Note: the PDK is modified. The flow below ran on ASAP7 with modified .lib files, in which the cells' delays, pin capacitances and power were randomly rescaled. The results are therefore not those of the original ASAP7. The other PDK files (.lef, .gds, wire RC) are unchanged.

File: src/rtl/seven_seg_pkg.sv
// Shared constants and types for the seven-segment scan decoder.
// Latency: n/a (declarations only).
// Backpressure: n/a.
//
// Contents: digit count, active-low segment codes for hex 0..F, scan FSM state type.
package seven_seg_pkg;

  localparam int NUM_DIGITS = 4;

  // Active-low segment codes, bit0 = a ... bit6 = g.
  localparam logic [6:0] SEG_0 = 7'h40;
  localparam logic [6:0] SEG_1 = 7'h79;
  localparam logic [6:0] SEG_2 = 7'h24;
  localparam logic [6:0] SEG_3 = 7'h30;
  localparam logic [6:0] SEG_4 = 7'h19;
  localparam logic [6:0] SEG_5 = 7'h12;
  localparam logic [6:0] SEG_6 = 7'h02;
  localparam logic [6:0] SEG_7 = 7'h78;
  localparam logic [6:0] SEG_8 = 7'h00;
  localparam logic [6:0] SEG_9 = 7'h10;
  localparam logic [6:0] SEG_A = 7'h08;
  localparam logic [6:0] SEG_B = 7'h03;
  localparam logic [6:0] SEG_C = 7'h46;
  localparam logic [6:0] SEG_D = 7'h21;
  localparam logic [6:0] SEG_E = 7'h06;
  localparam logic [6:0] SEG_F = 7'h0E;

  // Index i holds the code for hex value i.
  localparam logic [15:0][6:0] SEG_CODES = {
    SEG_F, SEG_E, SEG_D, SEG_C, SEG_B, SEG_A, SEG_9, SEG_8,
    SEG_7, SEG_6, SEG_5, SEG_4, SEG_3, SEG_2, SEG_1, SEG_0
  };

  typedef enum logic [1:0] {
    ST_IDLE,    // no digit enable asserted
    ST_SETTLE,  // a digit is enabled, waiting for the pattern to settle
    ST_HELD     // this stable window has already been evaluated
  } scan_state_t;

endpackage

File: src/rtl/seven_seg_pattern_decode.sv
// Maps an active-low seven-segment pattern to a hex nibble.
// Latency: combinational.
// Backpressure: none.
//
// Ports: segments (in, active-low a..g), pat_vld (out, pattern is a hex code),
//        pat_dat (out, decoded nibble, 0 when pat_vld is low).
module seven_seg_pattern_decode
  import seven_seg_pkg::*;
(
  input  logic [6:0] segments,
  output logic       pat_vld,
  output logic [3:0] pat_dat
);

  always_comb begin
    pat_vld = 1'b0;
    pat_dat = 4'h0;
    for (int i = 0; i < 16; i++) begin
      if (segments == SEG_CODES[i]) begin
        pat_vld = 1'b1;
        pat_dat = 4'(i);
      end
    end
  end

endmodule

File: src/rtl/seven_seg_scan_decoder.sv
// Recovers the four hex digits shown on a scanned, active-low seven-segment display.
// Latency: a digit held from cycle t is captured at edge t+2+STABLE_CYCLES; frame_valid one cycle after the 4th capture.
// Backpressure: none; the display is sampled continuously and frames are published as they complete.
//
// Ports: sys_clk, rst (async, active-high); segments[6:0] and seven_segs[3:0] (active-low, asynchronous);
//        digits[15:0] last complete frame (nibble n = digit n); frame_valid, pattern_err, anode_err (1-cycle pulses);
//        scan_stall (level, no capture within TIMEOUT_CYCLES).
// Optional feature: define SCAN_TIMEOUT_EN to build the stall timeout; otherwise scan_stall is tied low.
module seven_seg_scan_decoder
  import seven_seg_pkg::*;
#(
  parameter int STABLE_CYCLES  = 16,
  parameter int TIMEOUT_CYCLES = 1048576
) (
  input  logic        sys_clk,
  input  logic        rst,
  input  logic [6:0]  segments,
  input  logic [3:0]  seven_segs,
  output logic [15:0] digits,
  output logic        frame_valid,
  output logic        pattern_err,
  output logic        anode_err,
  output logic        scan_stall
);

  localparam int SMP_W = NUM_DIGITS + 7;
  localparam logic [7:0] STABLE_MAX  = 8'(STABLE_CYCLES);
  localparam logic [7:0] STABLE_EVAL = 8'(STABLE_CYCLES - 1);

  logic [SMP_W-1:0]        sync1_q, sync1_d;
  logic [SMP_W-1:0]        sync2_q, sync2_d;
  logic [SMP_W-1:0]        prev_q, prev_d;
  logic [7:0]              cnt_q, cnt_d;
  scan_state_t             state_q, state_d;
  logic [NUM_DIGITS*4-1:0] staging_q, staging_d;
  logic [NUM_DIGITS-1:0]   seen_q, seen_d;
  logic [NUM_DIGITS*4-1:0] digits_q, digits_d;
  logic                    frame_valid_q, frame_valid_d;
  logic                    pattern_err_q, pattern_err_d;
  logic                    anode_err_q, anode_err_d;

  logic [NUM_DIGITS-1:0]   en_low;
  logic                    same;
  logic                    any_low;
  logic                    multi_low;
  logic                    eval;
  logic                    capture;
  logic                    pat_vld;
  logic [3:0]              pat_dat;

  seven_seg_pattern_decode u_decode (
    .segments (sync2_q[6:0]),
    .pat_vld  (pat_vld),
    .pat_dat  (pat_dat)
  );

  always_comb begin
    sync1_d = {seven_segs, segments};
    sync2_d = sync1_q;
    prev_d  = sync2_q;

    en_low    = ~sync2_q[SMP_W-1:7];
    same      = (sync2_q == prev_q);
    any_low   = |en_low;
    multi_low = ($countones(en_low) > 1);

    // Stability run length of the synchronized sample, saturating.
    cnt_d = '0;
    if (same) begin
      cnt_d = (cnt_q == STABLE_MAX) ? cnt_q : cnt_q + 8'd1;
    end

    // One evaluation per stable window: the edge that leaves SETTLE.
    eval    = same && (state_q != ST_HELD) && any_low && (cnt_q >= STABLE_EVAL);
    capture = eval && !multi_low && pat_vld;

    state_d = state_q;
    if (!same) begin
      state_d = any_low ? ST_SETTLE : ST_IDLE;
    end else if (state_q == ST_HELD) begin
      state_d = ST_HELD;
    end else if (!any_low) begin
      state_d = ST_IDLE;
    end else if (eval) begin
      state_d = ST_HELD;
    end else begin
      state_d = ST_SETTLE;
    end

    // Anode fault outranks pattern fault.
    anode_err_d   = eval && multi_low;
    pattern_err_d = eval && !multi_low && !pat_vld;

    staging_d     = staging_q;
    seen_d        = seen_q;
    digits_d      = digits_q;
    frame_valid_d = 1'b0;

    if (seen_q == '1) begin
      digits_d      = staging_q;
      frame_valid_d = 1'b1;
      seen_d        = '0;
    end

    // Applied after the frame clear so a same-edge capture starts the next frame.
    for (int i = 0; i < NUM_DIGITS; i++) begin
      if (capture && en_low[i]) begin
        staging_d[4*i +: 4] = pat_dat;
        seen_d[i]           = 1'b1;
      end
    end
  end

  always_ff @(posedge sys_clk or posedge rst) begin
    if (rst) begin
      sync1_q       <= '0;
      sync2_q       <= '0;
      prev_q        <= '0;
      cnt_q         <= '0;
      state_q       <= ST_IDLE;
      staging_q     <= '0;
      seen_q        <= '0;
      digits_q      <= '0;
      frame_valid_q <= 1'b0;
      pattern_err_q <= 1'b0;
      anode_err_q   <= 1'b0;
    end else begin
      sync1_q       <= sync1_d;
      sync2_q       <= sync2_d;
      prev_q        <= prev_d;
      cnt_q         <= cnt_d;
      state_q       <= state_d;
      staging_q     <= staging_d;
      seen_q        <= seen_d;
      digits_q      <= digits_d;
      frame_valid_q <= frame_valid_d;
      pattern_err_q <= pattern_err_d;
      anode_err_q   <= anode_err_d;
    end
  end

  assign digits      = digits_q;
  assign frame_valid = frame_valid_q;
  assign pattern_err = pattern_err_q;
  assign anode_err   = anode_err_q;

`ifdef SCAN_TIMEOUT_EN
  localparam int TMO_W = $clog2(TIMEOUT_CYCLES + 1);
  localparam logic [TMO_W-1:0] TMO_MAX = TMO_W'(TIMEOUT_CYCLES);

  logic [TMO_W-1:0] tmo_cnt_q, tmo_cnt_d;

  // Cycles since the last successful capture, saturating at the limit.
  always_comb begin
    tmo_cnt_d = tmo_cnt_q;
    if (capture) begin
      tmo_cnt_d = '0;
    end else if (tmo_cnt_q != TMO_MAX) begin
      tmo_cnt_d = tmo_cnt_q + TMO_W'(1);
    end
  end

  always_ff @(posedge sys_clk or posedge rst) begin
    if (rst) begin
      tmo_cnt_q <= '0;
    end else begin
      tmo_cnt_q <= tmo_cnt_d;
    end
  end

  assign scan_stall = (tmo_cnt_q == TMO_MAX);
`else
  // Timeout compiled out; the term keeps the parameter referenced.
  assign scan_stall = 1'b0 & (TIMEOUT_CYCLES == 0);
`endif

endmodule

File: config.mk
export PLATFORM = asap7
export DESIGN_NAME = seven_seg_scan_decoder
export DESIGN_NICKNAME = d
export VERILOG_FILES = /design/src/rtl/seven_seg_pkg.sv /design/src/rtl/seven_seg_pattern_decode.sv /design/src/rtl/seven_seg_scan_decoder.sv
export SDC_FILE = /design/constraint.sdc
export NUM_CORES = 1
export LEC_CHECK = 0
export BC_NLDM_LIB_FILES = /design/modified/asap7sc7p5t_AO_RVT_FF_nldm_211120.lib /design/modified/asap7sc7p5t_INVBUF_RVT_FF_nldm_220122.lib /design/modified/asap7sc7p5t_OA_RVT_FF_nldm_211120.lib /design/modified/asap7sc7p5t_SIMPLE_RVT_FF_nldm_211120.lib /design/modified/asap7sc7p5t_SEQ_RVT_FF_nldm_220123.lib
export BUFFER_PORTS_ARGS = -buffer_cell BUFx4_ASAP7_75t_R
export CORE_MARGIN = 1.5
export CORE_UTILIZATION = 55
export CORNER = BC
export DETAILED_ROUTE_END_ITERATION = 10
export PLACE_DENSITY = 0.76
export SYNTH_ARGS = -nofsm -noshare
export SYNTH_HDL_FRONTEND = slang
export SYNTH_HIERARCHICAL = 1
export SYNTH_MINIMUM_KEEP_SIZE = 0
export SYNTH_SLANG_ARGS = --single-unit
File: constraint.sdc
# times in ps, capacitances in fF
create_clock -name sys_clk -period 270 [get_ports sys_clk]
set_input_delay 13.5 -clock sys_clk [delete_from_list [all_inputs] [get_ports sys_clk]]
set_output_delay 13.5 -clock sys_clk [all_outputs]
set_load 5 [all_outputs]
File: asap7_excerpts/config.mk
# Excerpt of asap7/config.mk
# A value set with ?= is a default, which the design's own settings replace.
export DONT_USE_CELLS          = *x1p*_ASAP7* *xp*_ASAP7*
export DONT_USE_CELLS          += SDF* ICG*
export PLACE_DENSITY ?= 0.60
export MIN_ROUTING_LAYER       ?= M2
export MIN_CLK_ROUTING_LAYER   ?= M4
export MAX_ROUTING_LAYER       ?= M7
File: asap7_excerpts/tech.lef
# Excerpt of asap7/lef/asap7_tech_1x_201209.lef
LAYER M1
  TYPE ROUTING ;
  DIRECTION VERTICAL ;
  PITCH 0.036 ;
  WIDTH 0.018 ;
END M1
LAYER M2
  TYPE ROUTING ;
  DIRECTION HORIZONTAL ;
  WIDTH 0.018 ;
  PITCH 0.045 0.036 ;
END M2
LAYER M3
  TYPE ROUTING ;
  DIRECTION VERTICAL ;
  PITCH 0.036 ;
  WIDTH 0.018 ;
END M3
LAYER M4
  TYPE ROUTING ;
  DIRECTION HORIZONTAL ;
  PITCH 0.048 ;
  WIDTH 0.024 ;
END M4
LAYER M5
  TYPE ROUTING ;
  DIRECTION VERTICAL ;
  PITCH 0.048 ;
  WIDTH 0.024 ;
END M5
LAYER M6
  TYPE ROUTING ;
  DIRECTION HORIZONTAL ;
  PITCH 0.064 ;
  WIDTH 0.032 ;
END M6
LAYER M7
  TYPE ROUTING ;
  DIRECTION VERTICAL ;
  PITCH 0.064 ;
  WIDTH 0.032 ;
  TYPE ROUTING ;
  DIRECTION VERTICAL ;
END M7
# Excerpt of asap7/lef/asap7sc7p5t_28_R_1x_220121a.lef
SITE asap7sc7p5t
  CLASS CORE ;
  SIZE 0.054 BY 0.270 ;
END asap7sc7p5t
File: asap7_excerpts/setRC.tcl
# Excerpt of asap7/setRC.tcl
# Resistance in kohm and capacitance in fF, per um of wire. Final timing uses extracted values instead.
set_layer_rc -layer M2 -resistance 4.62311E-02 -capacitance 1.84542E-01
set_layer_rc -layer M3 -resistance 3.63251E-02 -capacitance 1.53955E-01
set_layer_rc -layer M4 -resistance 2.03083E-02 -capacitance 1.89434E-01
set_layer_rc -layer M5 -resistance 1.93005E-02 -capacitance 1.71593E-01
set_layer_rc -layer M6 -resistance 1.18619E-02 -capacitance 1.76146E-01
set_layer_rc -layer M7 -resistance 1.25311E-02 -capacitance 1.47030E-01
set_wire_rc -signal -resistance 3.23151E-02 -capacitance 1.73323E-01
set_wire_rc -clock -resistance 5.13971E-02 -capacitance 1.44549E-01
File: asap7_excerpts/modified/cells.lib
/* modified .lib (not the original values) */
/* An excerpt, not the whole library; the values are the modified ones that the flow read. Cells:
   for some kinds of gate, the type with the most total area after synthesis. Some cells of the
   worst setup path after layout are included. Some of that path's arcs have their delay table, with
   only the index points near the path's slews and loads. Of an arc's conditions, only those that
   set its delay on the path are kept. Further tables are examples, with their first few index
   points only. All files have the units and conditions of the first. Everything else is left out.
   */
/* /design/modified/asap7sc7p5t_AO_RVT_FF_nldm_211120.lib (modified) */
library (asap7sc7p5t_AO_RVT_FF_nldm_211120) {
  delay_model : table_lookup;
  capacitive_load_unit (1,ff);
  leakage_power_unit : "1pW";
  time_unit : "1ps";
  voltage_unit : "1V";
  nom_voltage : 0.77;
  lu_table_template (delay_template_7x7_x1) {
    variable_1 : input_net_transition;
    variable_2 : total_output_net_capacitance;
  }
  cell (AO21x1_ASAP7_75t_R) {
    area : 0.08748;
    leakage_power () {
      value : 36.9068;
    }
    pin (Y) {
      direction : output;
      function : "(A1 * A2) + (B)";
    }
    pin (A1) {
      direction : input;
      capacitance : 0.663409;
      rise_capacitance : 0.663409;
      fall_capacitance : 0.654409;
    }
    pin (A2) {
      direction : input;
      capacitance : 0.678565;
      rise_capacitance : 0.678565;
      fall_capacitance : 0.678381;
    }
    pin (B) {
      direction : input;
      capacitance : 0.678875;
      rise_capacitance : 0.670695;
      fall_capacitance : 0.678875;
    }
  }
  cell (AO221x2_ASAP7_75t_R) {
    area : 0.16038;
    pin (Y) {
      direction : output;
      function : "(A1 * A2) + (B1 * B2) + (C)";
      timing () {
        related_pin : "C";
        timing_sense : positive_unate;
        timing_type : combinational;
        when : "(A1 * !A2 * B1 * !B2)";
        cell_fall (delay_template_7x7_x1) {
          index_1 ("5, 10");
          index_2 ("2.88, 5.76");
          values ( \
            "17.4206, 20.3077", \
            "18.1098, 21.004" \
          );
        }
      }
    }
    pin (A1) {
      direction : input;
      capacitance : 0.56062;
      rise_capacitance : 0.552864;
      fall_capacitance : 0.56062;
    }
    pin (A2) {
      direction : input;
      capacitance : 0.523689;
      rise_capacitance : 0.521446;
      fall_capacitance : 0.523689;
    }
    pin (B1) {
      direction : input;
      capacitance : 0.610573;
      rise_capacitance : 0.610479;
      fall_capacitance : 0.610573;
    }
    pin (B2) {
      direction : input;
      capacitance : 0.57473;
      rise_capacitance : 0.57473;
      fall_capacitance : 0.569712;
    }
    pin (C) {
      direction : input;
      capacitance : 0.571378;
      rise_capacitance : 0.563571;
      fall_capacitance : 0.571378;
    }
  }
}
/* /design/modified/asap7sc7p5t_INVBUF_RVT_FF_nldm_220122.lib (modified) */
library (asap7sc7p5t_INVBUF_RVT_FF_nldm_211120) {
  lu_table_template (delay_template_7x7_x1) {
    variable_1 : input_net_transition;
    variable_2 : total_output_net_capacitance;
  }
  power_lut_template (power_template_7x7_x1) {
    variable_1 : input_transition_time;
    variable_2 : total_output_net_capacitance;
  }
  cell (BUFx6f_ASAP7_75t_R) {
    area : 0.1458;
    leakage_power () {
      value : 221.791;
    }
    pin (Y) {
      direction : output;
      function : "A";
      timing () {
        related_pin : "A";
        timing_sense : positive_unate;
        timing_type : combinational;
        cell_rise (delay_template_7x7_x1) {
          index_1 ("5, 10");
          index_2 ("2.88, 5.76");
          values ( \
            "12.2976, 14.1661", \
            "14.0307, 15.8898" \
          );
        }
      }
    }
    pin (A) {
      direction : input;
      capacitance : 1.59979;
      rise_capacitance : 1.59979;
      fall_capacitance : 1.59554;
    }
  }
  cell (INVx1_ASAP7_75t_R) {
    area : 0.04374;
    leakage_power () {
      value : 20.222;
    }
    pin (Y) {
      direction : output;
      function : "!A";
      timing () {
        related_pin : "A";
        timing_sense : negative_unate;
        timing_type : combinational;
        cell_rise (delay_template_7x7_x1) {
          index_1 ("10, 20, 40");
          index_2 ("2.88, 5.76, 11.52, 23.04");
          values ( \
            "8.55998, 13.7277, 23.9833, 44.4592", \
            "10.9305, 16.101, 26.324, 46.7522", \
            "14.5797, 20.8138, 31.1989, 51.7088" \
          );
        }
      }
      internal_power () {
        related_pin : "A";
        rise_power (power_template_7x7_x1) {
          index_1 ("5, 10");
          index_2 ("0.72, 1.44, 2.88");
          values ( \
            "0.106158, 0.109332, 0.111938", \
            "0.102211, 0.104122, 0.106056" \
          );
        }
      }
    }
    pin (A) {
      direction : input;
      capacitance : 0.683716;
      rise_capacitance : 0.683678;
      fall_capacitance : 0.683716;
    }
  }
}
/* /design/modified/asap7sc7p5t_OA_RVT_FF_nldm_211120.lib (modified) */
library (asap7sc7p5t_OA_RVT_FF_nldm_211120) {
  lu_table_template (delay_template_7x7_x1) {
    variable_1 : input_net_transition;
    variable_2 : total_output_net_capacitance;
  }
  power_lut_template (power_template_7x7_x1) {
    variable_1 : input_transition_time;
    variable_2 : total_output_net_capacitance;
  }
  cell (OA21x2_ASAP7_75t_R) {
    area : 0.10206;
    leakage_power () {
      value : 95.8983;
    }
    pin (Y) {
      direction : output;
      function : "(A1 * B) + (A2 * B)";
      timing () {
        related_pin : "A2";
        timing_sense : positive_unate;
        timing_type : combinational;
        cell_rise (delay_template_7x7_x1) {
          index_1 ("20, 40");
          index_2 ("1.44, 2.88");
          values ( \
            "20.2847, 22.9438", \
            "24.201, 26.9295" \
          );
        }
      }
      internal_power () {
        related_pin : "B";
        when : "(!A1 * A2)";
        rise_power (power_template_7x7_x1) {
          index_1 ("5, 10");
          index_2 ("1.44, 2.88, 5.76");
          values ( \
            "0.114972, 0.120293, 0.126222", \
            "0.111848, 0.116815, 0.12306" \
          );
        }
      }
    }
    pin (A1) {
      direction : input;
      capacitance : 0.531787;
      rise_capacitance : 0.524703;
      fall_capacitance : 0.531787;
    }
    pin (A2) {
      direction : input;
      capacitance : 0.557701;
      rise_capacitance : 0.557701;
      fall_capacitance : 0.557642;
    }
    pin (B) {
      direction : input;
      capacitance : 0.547236;
      rise_capacitance : 0.547236;
      fall_capacitance : 0.541157;
    }
  }
}
/* /design/modified/asap7sc7p5t_SIMPLE_RVT_FF_nldm_211120.lib (modified) */
library (asap7sc7p5t_SIMPLE_RVT_FF_nldm_250407) {
  lu_table_template (delay_template_7x7) {
    variable_1 : input_net_transition;
    variable_2 : total_output_net_capacitance;
  }
  cell (AND3x1_ASAP7_75t_R) {
    area : 0.08748;
    cell_leakage_power : 56.0996;
    leakage_power () {
      value : 56.0996;
    }
    pin (Y) {
      direction : output;
      function : "(A * B * C)";
    }
    pin (A) {
      direction : input;
      capacitance : 0.810119;
      rise_capacitance : 0.809003;
      fall_capacitance : 0.810119;
    }
    pin (B) {
      direction : input;
      capacitance : 0.759434;
      rise_capacitance : 0.759434;
      fall_capacitance : 0.745582;
    }
    pin (C) {
      direction : input;
      capacitance : 0.800317;
      rise_capacitance : 0.800317;
      fall_capacitance : 0.785513;
    }
  }
  cell (AND5x1_ASAP7_75t_R) {
    area : 0.11664;
    pin (Y) {
      direction : output;
      function : "(A * B * C * D * E)";
      timing () {
        related_pin : "D";
        timing_sense : positive_unate;
        timing_type : combinational;
        cell_fall (delay_template_7x7) {
          index_1 ("20, 40");
          index_2 ("5.76, 11.52");
          values ( \
            "26.2929, 36.9063", \
            "30.7223, 41.3317" \
          );
        }
      }
    }
    pin (A) {
      direction : input;
      capacitance : 0.701568;
      rise_capacitance : 0.699253;
      fall_capacitance : 0.701568;
    }
    pin (B) {
      direction : input;
      capacitance : 0.646088;
      rise_capacitance : 0.646088;
      fall_capacitance : 0.633526;
    }
    pin (C) {
      direction : input;
      capacitance : 0.644336;
      rise_capacitance : 0.644336;
      fall_capacitance : 0.630654;
    }
    pin (D) {
      direction : input;
      capacitance : 0.643937;
      rise_capacitance : 0.643937;
      fall_capacitance : 0.629505;
    }
    pin (E) {
      direction : input;
      capacitance : 0.694902;
      rise_capacitance : 0.694902;
      fall_capacitance : 0.679392;
    }
  }
  cell (MAJx2_ASAP7_75t_R) {
    area : 0.13122;
    cell_leakage_power : 132.383;
    leakage_power () {
      value : 132.383;
    }
    pin (Y) {
      direction : output;
      function : "(A * B) + (A * C) + (B * C)";
      timing () {
        related_pin : "A";
        timing_sense : positive_unate;
        timing_type : combinational;
        cell_rise (delay_template_7x7) {
          index_1 ("5, 10, 20");
          index_2 ("1.44, 2.88");
          values ( \
            "14.2339, 16.4361", \
            "15.471, 17.6698", \
            "17.9182, 20.1104" \
          );
        }
      }
    }
    pin (A) {
      direction : input;
      capacitance : 0.792107;
      rise_capacitance : 0.792107;
      fall_capacitance : 0.79174;
    }
    pin (B) {
      direction : input;
      capacitance : 1.50084;
      rise_capacitance : 1.48758;
      fall_capacitance : 1.50084;
    }
    pin (C) {
      direction : input;
      capacitance : 1.29247;
      rise_capacitance : 1.28941;
      fall_capacitance : 1.29247;
    }
  }
  cell (NAND2x1_ASAP7_75t_R) {
    area : 0.08748;
    cell_leakage_power : 64.2601;
    leakage_power () {
      value : 64.2601;
    }
    pin (Y) {
      direction : output;
      function : "(!A) + (!B)";
    }
    pin (A) {
      direction : input;
      capacitance : 0.981872;
      rise_capacitance : 0.981872;
      fall_capacitance : 0.951232;
    }
    pin (B) {
      direction : input;
      capacitance : 0.9833;
      rise_capacitance : 0.981835;
      fall_capacitance : 0.9833;
    }
  }
  cell (NAND2x2_ASAP7_75t_R) {
    area : 0.1458;
    pin (Y) {
      direction : output;
      function : "(!A) + (!B)";
      timing () {
        related_pin : "B";
        timing_sense : negative_unate;
        timing_type : combinational;
        cell_rise (delay_template_7x7) {
          index_1 ("10, 20, 40");
          index_2 ("2.88, 5.76");
          values ( \
            "10.2427, 14.3325", \
            "13.2241, 17.7664", \
            "17.4451, 23.4073" \
          );
        }
      }
    }
    pin (A) {
      direction : input;
      capacitance : 1.91017;
      rise_capacitance : 1.91017;
      fall_capacitance : 1.85293;
    }
    pin (B) {
      direction : input;
      capacitance : 2.0218;
      rise_capacitance : 2.01833;
      fall_capacitance : 2.0218;
    }
  }
  cell (NOR3x1_ASAP7_75t_R) {
    area : 0.16038;
    cell_leakage_power : 31.5164;
    leakage_power () {
      value : 31.5164;
    }
    pin (Y) {
      direction : output;
      function : "(!A * !B * !C)";
      timing () {
        related_pin : "C";
        timing_sense : negative_unate;
        timing_type : combinational;
        cell_fall (delay_template_7x7) {
          index_1 ("20, 40");
          index_2 ("1.44, 2.88, 5.76");
          values ( \
            "9.40289, 11.5518, 15.6507", \
            "12.2657, 14.9219, 19.4236" \
          );
        }
      }
    }
    pin (A) {
      direction : input;
      capacitance : 1.85145;
      rise_capacitance : 1.85145;
      fall_capacitance : 1.84537;
    }
    pin (B) {
      direction : input;
      capacitance : 1.80147;
      rise_capacitance : 1.73791;
      fall_capacitance : 1.80147;
    }
    pin (C) {
      direction : input;
      capacitance : 1.75079;
      rise_capacitance : 1.68032;
      fall_capacitance : 1.75079;
    }
  }
  cell (OR2x2_ASAP7_75t_R) {
    area : 0.08748;
    cell_leakage_power : 56.6035;
    leakage_power () {
      value : 56.6035;
    }
    pin (Y) {
      direction : output;
      function : "(A) + (B)";
    }
    pin (A) {
      direction : input;
      capacitance : 0.654496;
      rise_capacitance : 0.640123;
      fall_capacitance : 0.654496;
    }
    pin (B) {
      direction : input;
      capacitance : 0.652128;
      rise_capacitance : 0.652128;
      fall_capacitance : 0.651477;
    }
  }
  cell (OR5x1_ASAP7_75t_R) {
    area : 0.11664;
    pin (Y) {
      direction : output;
      function : "(A) + (B) + (C) + (D) + (E)";
      timing () {
        related_pin : "C";
        timing_sense : positive_unate;
        timing_type : combinational;
        cell_fall (delay_template_7x7) {
          index_1 ("10, 20, 40");
          index_2 ("1.44, 2.88, 5.76");
          values ( \
            "20.9918, 24.1858, 29.4529", \
            "22.1028, 25.2953, 30.5632", \
            "24.1616, 27.3771, 32.6669" \
          );
        }
      }
    }
    pin (A) {
      direction : input;
      capacitance : 0.646768;
      rise_capacitance : 0.646768;
      fall_capacitance : 0.644597;
    }
    pin (B) {
      direction : input;
      capacitance : 0.595625;
      rise_capacitance : 0.582636;
      fall_capacitance : 0.595625;
    }
    pin (C) {
      direction : input;
      capacitance : 0.59334;
      rise_capacitance : 0.579721;
      fall_capacitance : 0.59334;
    }
    pin (D) {
      direction : input;
      capacitance : 0.593803;
      rise_capacitance : 0.579126;
      fall_capacitance : 0.593803;
    }
    pin (E) {
      direction : input;
      capacitance : 0.64028;
      rise_capacitance : 0.624668;
      fall_capacitance : 0.64028;
    }
  }
  cell (TIEHIx1_ASAP7_75t_R) {
    area : 0.04374;
    cell_leakage_power : 0.501611;
    leakage_power () {
      value : 0.501611;
    }
    pin (H) {
      direction : output;
      function : "1";
    }
  }
  cell (XNOR2x2_ASAP7_75t_R) {
    area : 0.16038;
    cell_leakage_power : 142.016;
    leakage_power () {
      value : 142.016;
    }
    pin (Y) {
      direction : output;
      function : "(A * B) + (!A * !B)";
      timing () {
        related_pin : "A";
        timing_sense : non_unate;
        timing_type : combinational;
        cell_rise (delay_template_7x7) {
          index_1 ("5, 10, 20");
          index_2 ("1.44, 2.88");
          values ( \
            "16.3809, 18.1721", \
            "17.2937, 19.0892", \
            "18.8912, 20.6844" \
          );
        }
      }
    }
    pin (A) {
      direction : input;
      capacitance : 1.29869;
      rise_capacitance : 1.291;
      fall_capacitance : 1.29869;
    }
    pin (B) {
      direction : input;
      capacitance : 1.21721;
      rise_capacitance : 1.21721;
      fall_capacitance : 1.10186;
    }
  }
}
/* /design/modified/asap7sc7p5t_SEQ_RVT_FF_nldm_220123.lib (modified) */
library (asap7sc7p5t_SEQ_RVT_FF_nldm_220123) {
  lu_table_template (delay_template_7x7) {
    variable_1 : input_net_transition;
    variable_2 : total_output_net_capacitance;
  }
  power_lut_template (passive_power_template_7x1) {
    variable_1 : input_transition_time;
  }
  cell (DFFASRHQNx1_ASAP7_75t_R) {
    area : 0.37908;
    leakage_power () {
      value : 97.2422;
    }
    pin (QN) {
      direction : output;
      function : "IQN";
      timing () {
        related_pin : "CLK";
        timing_sense : non_unate;
        timing_type : rising_edge;
        cell_fall (delay_template_7x7) {
          index_1 ("40, 80");
          index_2 ("1.44, 2.88, 5.76");
          values ( \
            "38.6474, 43.637, 51.2516", \
            "42.9988, 47.9913, 55.6024" \
          );
        }
      }
    }
    pin (CLK) {
      direction : input;
      capacitance : 0.654098;
      rise_capacitance : 0.654098;
      fall_capacitance : 0.653845;
      internal_power () {
        when : "(!D * !RESETN * !SETN * !QN)";
        rise_power (passive_power_template_7x1) {
          index_1 ("5, 10");
          values ( \
            "0.2676, 0.263728" \
          );
        }
      }
    }
    pin (D) {
      direction : input;
      capacitance : 0.810458;
      rise_capacitance : 0.810458;
      fall_capacitance : 0.806664;
    }
    pin (RESETN) {
      direction : input;
      capacitance : 1.04378;
      rise_capacitance : 1.04378;
      fall_capacitance : 1.04039;
    }
    pin (SETN) {
      direction : input;
      capacitance : 1.5138;
      rise_capacitance : 1.51074;
      fall_capacitance : 1.5138;
    }
    ff (IQN,IQNN) {
      clear : "!SETN";
      clocked_on : "CLK";
      next_state : "!D";
      preset : "!RESETN";
    }
  }
}
(results with the modified .lib)
# Word level (Yosys, flattened, before mapping)
# Cells that the tools add are included.
[totals]
reg_bits = 82
input_bits = 13
out_inout_bits = 20
wordCells = 108
[classes]
add_sub_neg = 4
n_lt_le_gt_ge = 2
eq_ne = 21
n_mux = 44
bitwise = 1
n_reduce_logical = 19
[ops]
columns = ["op", "count"]
rows = [
  ["two-way mux 4 bit", 9],
  ["== test 7 bit, second input constant", 4],
  ["two-way mux 1 bit", 23],
  ["== test 7 x 5 -> 1 bit, second input constant", 3],
  ["== test 7 x 6 -> 1 bit, second input constant", 3],
  ["two-way mux 8 bit", 2],
  ["== test 7 x 2 -> 1 bit, second input constant", 2],
  ["== test 7 x 4 -> 1 bit, second input constant", 2],
  ["two-way mux 2 bit", 6],
  ["two-way mux 3 bit", 4],
  ["== test 11 bit", 1],
  ["logical AND 1 bit", 11],
  ["adder 8 x 1 -> 8 bit, second input constant", 1],
  ["== test 8 x 5 -> 1 bit, second input constant", 1],
  ["greater-or-equal comparator 8 x 4 -> 1 bit, second input constant", 1],
  ["nonzero test 2 bit", 4],
  ["== test 7 x 3 -> 1 bit, second input constant", 1],
  ["logical NOT 7 bit", 1],
  ["adder 1 x 1 -> 2 bit", 2],
  ["== test 4 bit, second input constant", 1],
  ["!= test 2 bit, second input constant", 2],
  ["inverter 4 bit", 1],
  ["OR reduction 4 bit", 1],
  ["adder 2 x 2 -> 3 bit", 1],
  ["3 further kinds", 4],
]

# Depth between registers and ports, before layout
[logic_depth]
ltp_word = 20
depth_mapped = 11
ltp_nobuf = 10

# By module
# Netlist, hierarchy kept.
[modules_own_cells]
columns = ["mod", "instances", "cells_per_inst", "area_per_inst_um2", "seq_area_each_um2"]
rows = [
  ["seven_seg_scan_decoder", 1, 291, 49.645, 31.085],
  ["seven_seg_pattern_decode", 1, 49, 4.578, 0.000],
]

# Least setup slack after synthesis
# Ideal clock, no wire load.
[synth_timing]
path_kind = "reg2reg"
from = "reg sync2_q[3] (netlist: prev_d[3])"
to = "reg staging_q[10]"
setup_time_ps = 11.6
arrival_time_ps = 206.2
t_required_ps = 258.4
slack_ps = 52.2
stages_incl_launch_ff = 12
path_buffers = 1
synth_period_minus_slack_ps = 217.8
path_cell_list = "DFFASRHQNx1 > INVx1 > BUFx6f > NOR2x2 > AND5x1 > OA21x2 > AO221x2 > OR5x1 > NAND2x1 > NOR3x1 > NAND2x2 > OA21x2"
[synth_between]
elab_chain_len = 19
word_cells_on_any_way = 51
cone_classes = "eq/ne: 16; mux: 28; reduce/logical: 7"
[synth_rtl]
columns = ["element", "line", "rtl"]
rows = [
  ["start: declaration", "seven_seg_scan_decoder.sv:31", "logic [SMP_W-1:0] sync2_q, sync2_d;"],
  ["start signal: assignment", "seven_seg_scan_decoder.sv:129", "sync2_q <= sync2_d;"],
  ["== test 7 bit", "seven_seg_pattern_decode.sv:19", "if (segments == SEG_CODES[i]) begin"],
  ["two-way mux 1 bit (15 in a row)", "seven_seg_pattern_decode.sv:19", ""],
  ["two-way mux 1 bit (*)", "seven_seg_pattern_decode.sv:19", ""],
  ["named net pat_vld", "seven_seg_scan_decoder.sv:48", "logic pat_vld;"],
  ["logical AND 1 bit (*)", "seven_seg_scan_decoder.sv:75", "capture = eval && !multi_low && pat_vld;"],
  ["logical AND 1 bit (*)", "seven_seg_scan_decoder.sv:107", "if (capture && en_low[i]) begin"],
  ["end signal: assignment", "seven_seg_scan_decoder.sv:133", "staging_q <= staging_d;"],
  ["end: declaration", "seven_seg_scan_decoder.sv:35", "logic [NUM_DIGITS*4-1:0] staging_q, staging_d;"],
]
# The timed path passes the listed nets; every way through them passes the cells marked *.
# A chain may end at the register's enable or synchronous reset.

# Worst setup path after layout
[layout_timing]
from = "reg sync2_q[0] (netlist: prev_d[0])"
to = "reg staging_q[5]"
# The elaborated chain is that of the path after synthesis.

# The excerpt's cells in the synthesized netlist
[synth_cell_usage]
columns = ["cell_type", "count", "area_um2"]
rows = [
  ["DFFASRHQNx1", 82, 31.085],
  ["OA21x2", 38, 3.878],
  ["INVx1", 68, 2.974],
  ["NAND2x1", 27, 2.362],
  ["AO21x1", 19, 1.662],
  ["XNOR2x2", 10, 1.604],
  ["AND3x1", 16, 1.400],
  ["NOR3x1", 5, 0.802],
  ["AND5x1", 5, 0.583],
  ["BUFx6f", 4, 0.583],
  ["NAND2x2", 4, 0.583],
  ["OR2x2", 3, 0.262],
  ["OR5x1", 2, 0.233],
  ["AO221x2", 1, 0.160],
  ["MAJx2", 1, 0.131],
  ["TIEHIx1", 1, 0.044],
  ["other types (19)", 54, 5.876],
  ["all cells", 340, 54.223],
]

# Worst setup path after layout, arc by arc
# Extracted parasitics: loads include the wires, and delays are computed at the effective capacitance, not at the whole load.
[layout_path_start]
path_kind = "reg2reg"
launch_clk_at_ps = 60.2
[layout_arcs]
columns = ["cell_type", "arc", "edges", "wire_delay_in_ps", "input_transition_ps", "output_load_fF", "cell_delay_ps", "out_arrival_ps"]
rows = [
  ["DFFASRHQNx1", "CLK to QN", "rise to fall", 0.0, 43.3, 2.25, 41.7, 101.9],
  ["INVx1", "A to Y", "fall to rise", 0.2, 19.1, 7.48, 18.3, 120.4],
  ["INVx1", "A to Y", "rise to fall", 1.3, 34.0, 4.74, 15.0, 136.7],
  ["AND5x1", "D to Y", "fall to fall", 0.6, 21.8, 0.64, 17.3, 154.6],
  ["OA21x2", "A2 to Y", "fall to fall", 0.0, 5.1, 1.60, 18.0, 172.6],
  ["AO221x2", "C to Y", "fall to fall", 0.2, 8.9, 3.85, 18.7, 191.4],
  ["OR5x1", "C to Y", "fall to fall", 0.2, 10.8, 5.39, 28.6, 220.3],
  ["NAND2x1", "B to Y", "fall to rise", 0.5, 22.6, 1.73, 14.6, 235.3],
  ["NOR3x1", "C to Y", "rise to fall", 0.1, 24.6, 5.27, 15.6, 251.0],
  ["NAND2x2", "B to Y", "fall to rise", 0.4, 21.9, 3.84, 15.1, 266.5],
  ["OA21x2", "A2 to Y", "rise to rise", 0.2, 24.4, 0.93, 20.2, 286.9],
]
[layout_capture]
arrival_time_ps = 287.0
t_required_ps = 316.2
slack_ps = 29.3

(results with the modified .lib)
==> flow_summary.ini <==
[outcome]
status = finished, final reports clean

[setup_path]
crit_path_top_delay_cell = DFFASRHQNx1
crit_fanout = 7
worst-path-buf-inv = 2
crit_path_cell_trace = INVx1 -> INVx1 -> AND5x1 -> OA21x2 -> AO221x2 -> OR5x1 -> NAND2x1 -> NOR3x1 -> NAND2x2 -> OA21x2
worstSetupPathType = flop to flop
cp_top_family = simple AND/OR/NAND/NOR gates
required_ps = 316
startpoint_type = flop
crit_path_max_incr_delay_ps = 42
r2r_slack_ps = 29
crit_arrival_ps = 287
endpoint_kind = flop

[layout]
finish.utilization = 0.694
final_cell_mix = 82 x DFFASRHQNx1, 82 x TIEHIx1, 67 x INVx1
seq_area_um2 = 31.1
layout-drive-gt1-share = 0.340
diodes = 0
fill_cells = 509
syn2layout_area_growth_pct = 22.9
fin_nets = 512
multiInputGateArea_um2 = 18.6

[clock_network]
insertion_delay_ps = 60
cts.path.max_buffers = 2
cts_max_level = 3
path_clk_slew_ps = 43
cts.root.buffer_cell = BUFx2
cts_tree = built
cts.sinks = 82
numCtsBuffers = 9

[sta]
finalCritPeriodShare = 0.892
rsz0062_at_grt = no
relSlewSlack = 0.611
fmax_mhz = 4150
setup_tns_ps = 0
finalHoldViolations = 0
setup_viol = 0
slew_violations = 0
fin_skew_ps = 7.55
fin_crit_ps = 241
worst_pin_slew_ps = 125

[logic_synthesis]
synth_top_cell_by_area = DFFASRHQNx1
ys.flop_type = DFFASRHQNx1
synthTopCellsByArea = DFFASRHQNx1 57%, OA21x2 7.2%, INVx1 5.5%
seq_area_frac_synth = 0.573
synth-seq-cells = 82
ys_types = 35
netlist_area_um2 = 54.2
synth_cells = 340
syn_area_per_cell_um2 = 0.159
synth_top_area_share = 0.573
ys_async_sr_fraction = 1.00
yosysWarnings = 33

[die]
die_area_um2 = 167
die_w_um = 12.9
dieHeight_um = 12.9
start_util = 0.565
boundaryPins = 33
core_area_um2 = 96.1
row_count = 36

[route]
via_per_inst = 5.84
vias = 3358
route.detailed.wl_per_inst_um = 1.48
wl_um = 849
drc = 0
drtAntennaViolNets = 0
drt_first_pass_iters = 4
drt_iter0_drc = 114

[global_routing]
grt_pass1_wl_um = 1440
first_global_vias = 3284
grt_max_degree = 46
grtUsageTotal = 0.0659
gr-total-overflow = 0

[power_and_ir_drop]
power_frac_clock = 0.431
peakVddDrop_uv = 4080
power-per-cell-area_nw_per_um2 = 8550
leakage_nw = 23.4
power_frac_comb = 0.132
sw_frac_of_total = 0.463
p_seq_frac = 0.436
p_int_mw = 0.306
p_switching_mw = 0.264

[run]
cap_violations = 0

[placement]
port_buffers = 31
dp_hpwl_um = 602
place.gp.congestion = 0.545

[min_path]
hold_path.class = input pin to flop
## per-layer routing
| metal | wire (µm) | share of wire | up-vias | GRT usage |
|---|---|---|---|---|
| M1 | - | - | 1315 | - |
| M2 | 301 | 0.35 | 1850 | 0.136 |
| M3 | 454 | 0.53 | 168 | 0.143 |
| M4 | 72 | 0.085 | 25 | 0.0208 |
| M5 | 21 | 0.025 | 0 | 0.0217 |
| M6 | 0 | 0 | 0 | 0 |
| M7 | 0 | 0 | - | 0 |
## registers in the layout (all words and copies together) (netlist names)
| name | cells |
|---|---|
| anode_err | 1 |
| cnt_q | 8 |
| digits | 16 |
| frame_valid | 1 |
| pattern_err | 1 |
| prev_d | 11 |
| prev_q | 11 |
| seen_q | 4 |
| staging_q | 16 |
| state_q | 2 |
| sync1_q | 11 |
## power by group through the flow
| stage | logic, mW | registers [mW] | clock network (mW) |
|---|---|---|---|
| floorplan | 0.0587 | 0.254 | 0 |
| global placement | 0.0633 | 0.256 | 0 |
| detailed placement | 0.0638 | 0.256 | 0 |
| CTS | 0.0744 | 0.249 | 0.251 |
| global route | 0.0797 | 0.249 | 0.262 |
| finish | 0.0755 | 0.249 | 0.246 |
## cell usage after synthesis, types with 3 or more instances
| cell type | count |
|---|---|
| BUFx2 | 4 |
| AO21x1 | 19 |
| XNOR2x2 | 10 |
| BUFx6f | 4 |
| AND2x2 | 10 |
| NOR2x1 | 5 |
| NAND2x1 | 27 |
| OR3x1 | 3 |
| BUFx3 | 3 |
| AND4x1 | 6 |
| OAI21x1 | 6 |
| AND4x2 | 3 |
| NOR3x1 | 5 |
| NAND2x2 | 4 |
| INVx1 | 68 |
| OR2x2 | 3 |
| AND3x1 | 16 |
| OA21x2 | 38 |
| AND5x1 | 5 |
| DFFASRHQNx1 | 82 |
## cell families (layout without fill, tap and decap cells)
kind of cell / after synthesis / in the layout / synth area share
XOR/XNOR: 14 / 14 / 0.0419
other: 2 / 83 / 0.00161
adder cells (fa/ha/maj): 1 / 1 / 0.00242
flip-flops: 82 / 82 / 0.573
buffers and inverters: 81 / 163 / 0.0828
AND/OR/NAND/NOR: 93 / 93 / 0.172
AO/OA/AOI/OAI: 67 / 67 / 0.126
## per-stage QoR
step / setup WS [ps] / power (mW) / hold WS [ps] / instance area [µm²] / std cells
4_1_cts: 31.5 / 0.574 / 10.3 / 66.6 / 575
5_1_grt: 21.0 / 0.591 / 8.75 / 66.6 / 575
6_report: 29.3 / 0.570 / 11.9 / 66.6 / 575
3_3_place_gp: 42.9 / 0.319 / 23.5 / 61.8 / 514
3_5_place_dp: 38.7 / 0.320 / 23.5 / 61.8 / 514
2_1_floorplan: 52.2 / 0.313 / 5.62 / 57.8 / 421
## area by class of cell
| type | count | share of cell area |
|---|---|---|
| Multi-Input combinational cell | 175 | 0.279 |
| Timing Repair Buffer | 80 | 0.102 |
| Inverter | 68 | 0.0449 |
| Clock buffer | 9 | 0.00985 |
| Sequential cell | 82 | 0.467 |
| Tie cell | 83 | 0.0545 |
| Clock inverter | 6 | 0.0125 |
| Tap cell | 72 | 0.0315 |
## worst paths after layout
kind / startpoint / to / cells past startpoint
worst max-delay path: prev_d[0]$_DFF_PP0_ / staging_q[5]$_DFFE_PP0P_ / 10
max in group asynchronous: rst / pattern_err$_DFF_PP0_ / 5
worst max register to register: prev_d[0]$_DFF_PP0_ / staging_q[5]$_DFFE_PP0P_ / 10
min in group asynchronous: rst / cnt_q[6]$_DFFE_PP0P_ / 4
worst min register to register: sync1_q[1]$_DFF_PP0_ / prev_d[1]$_DFF_PP0_ / 1
worst min-delay path: segments[6] / sync1_q[6]$_DFF_PP0_ / 5
## what timing repair did
item	4_1_cts	5_1_grt
endpoints found under the hold margin	53	0
setup buffers	0	0
resized for setup	0	0
endpoints found under the setup margin	0	0
hold buffers	46	0
## worst min-delay path: stages
cell	delay, ps
BUFx2	12
BUFx2	13
BUFx2	13
BUFx4	19
BUFx2	15
Power figures use the tool's default switching activity.
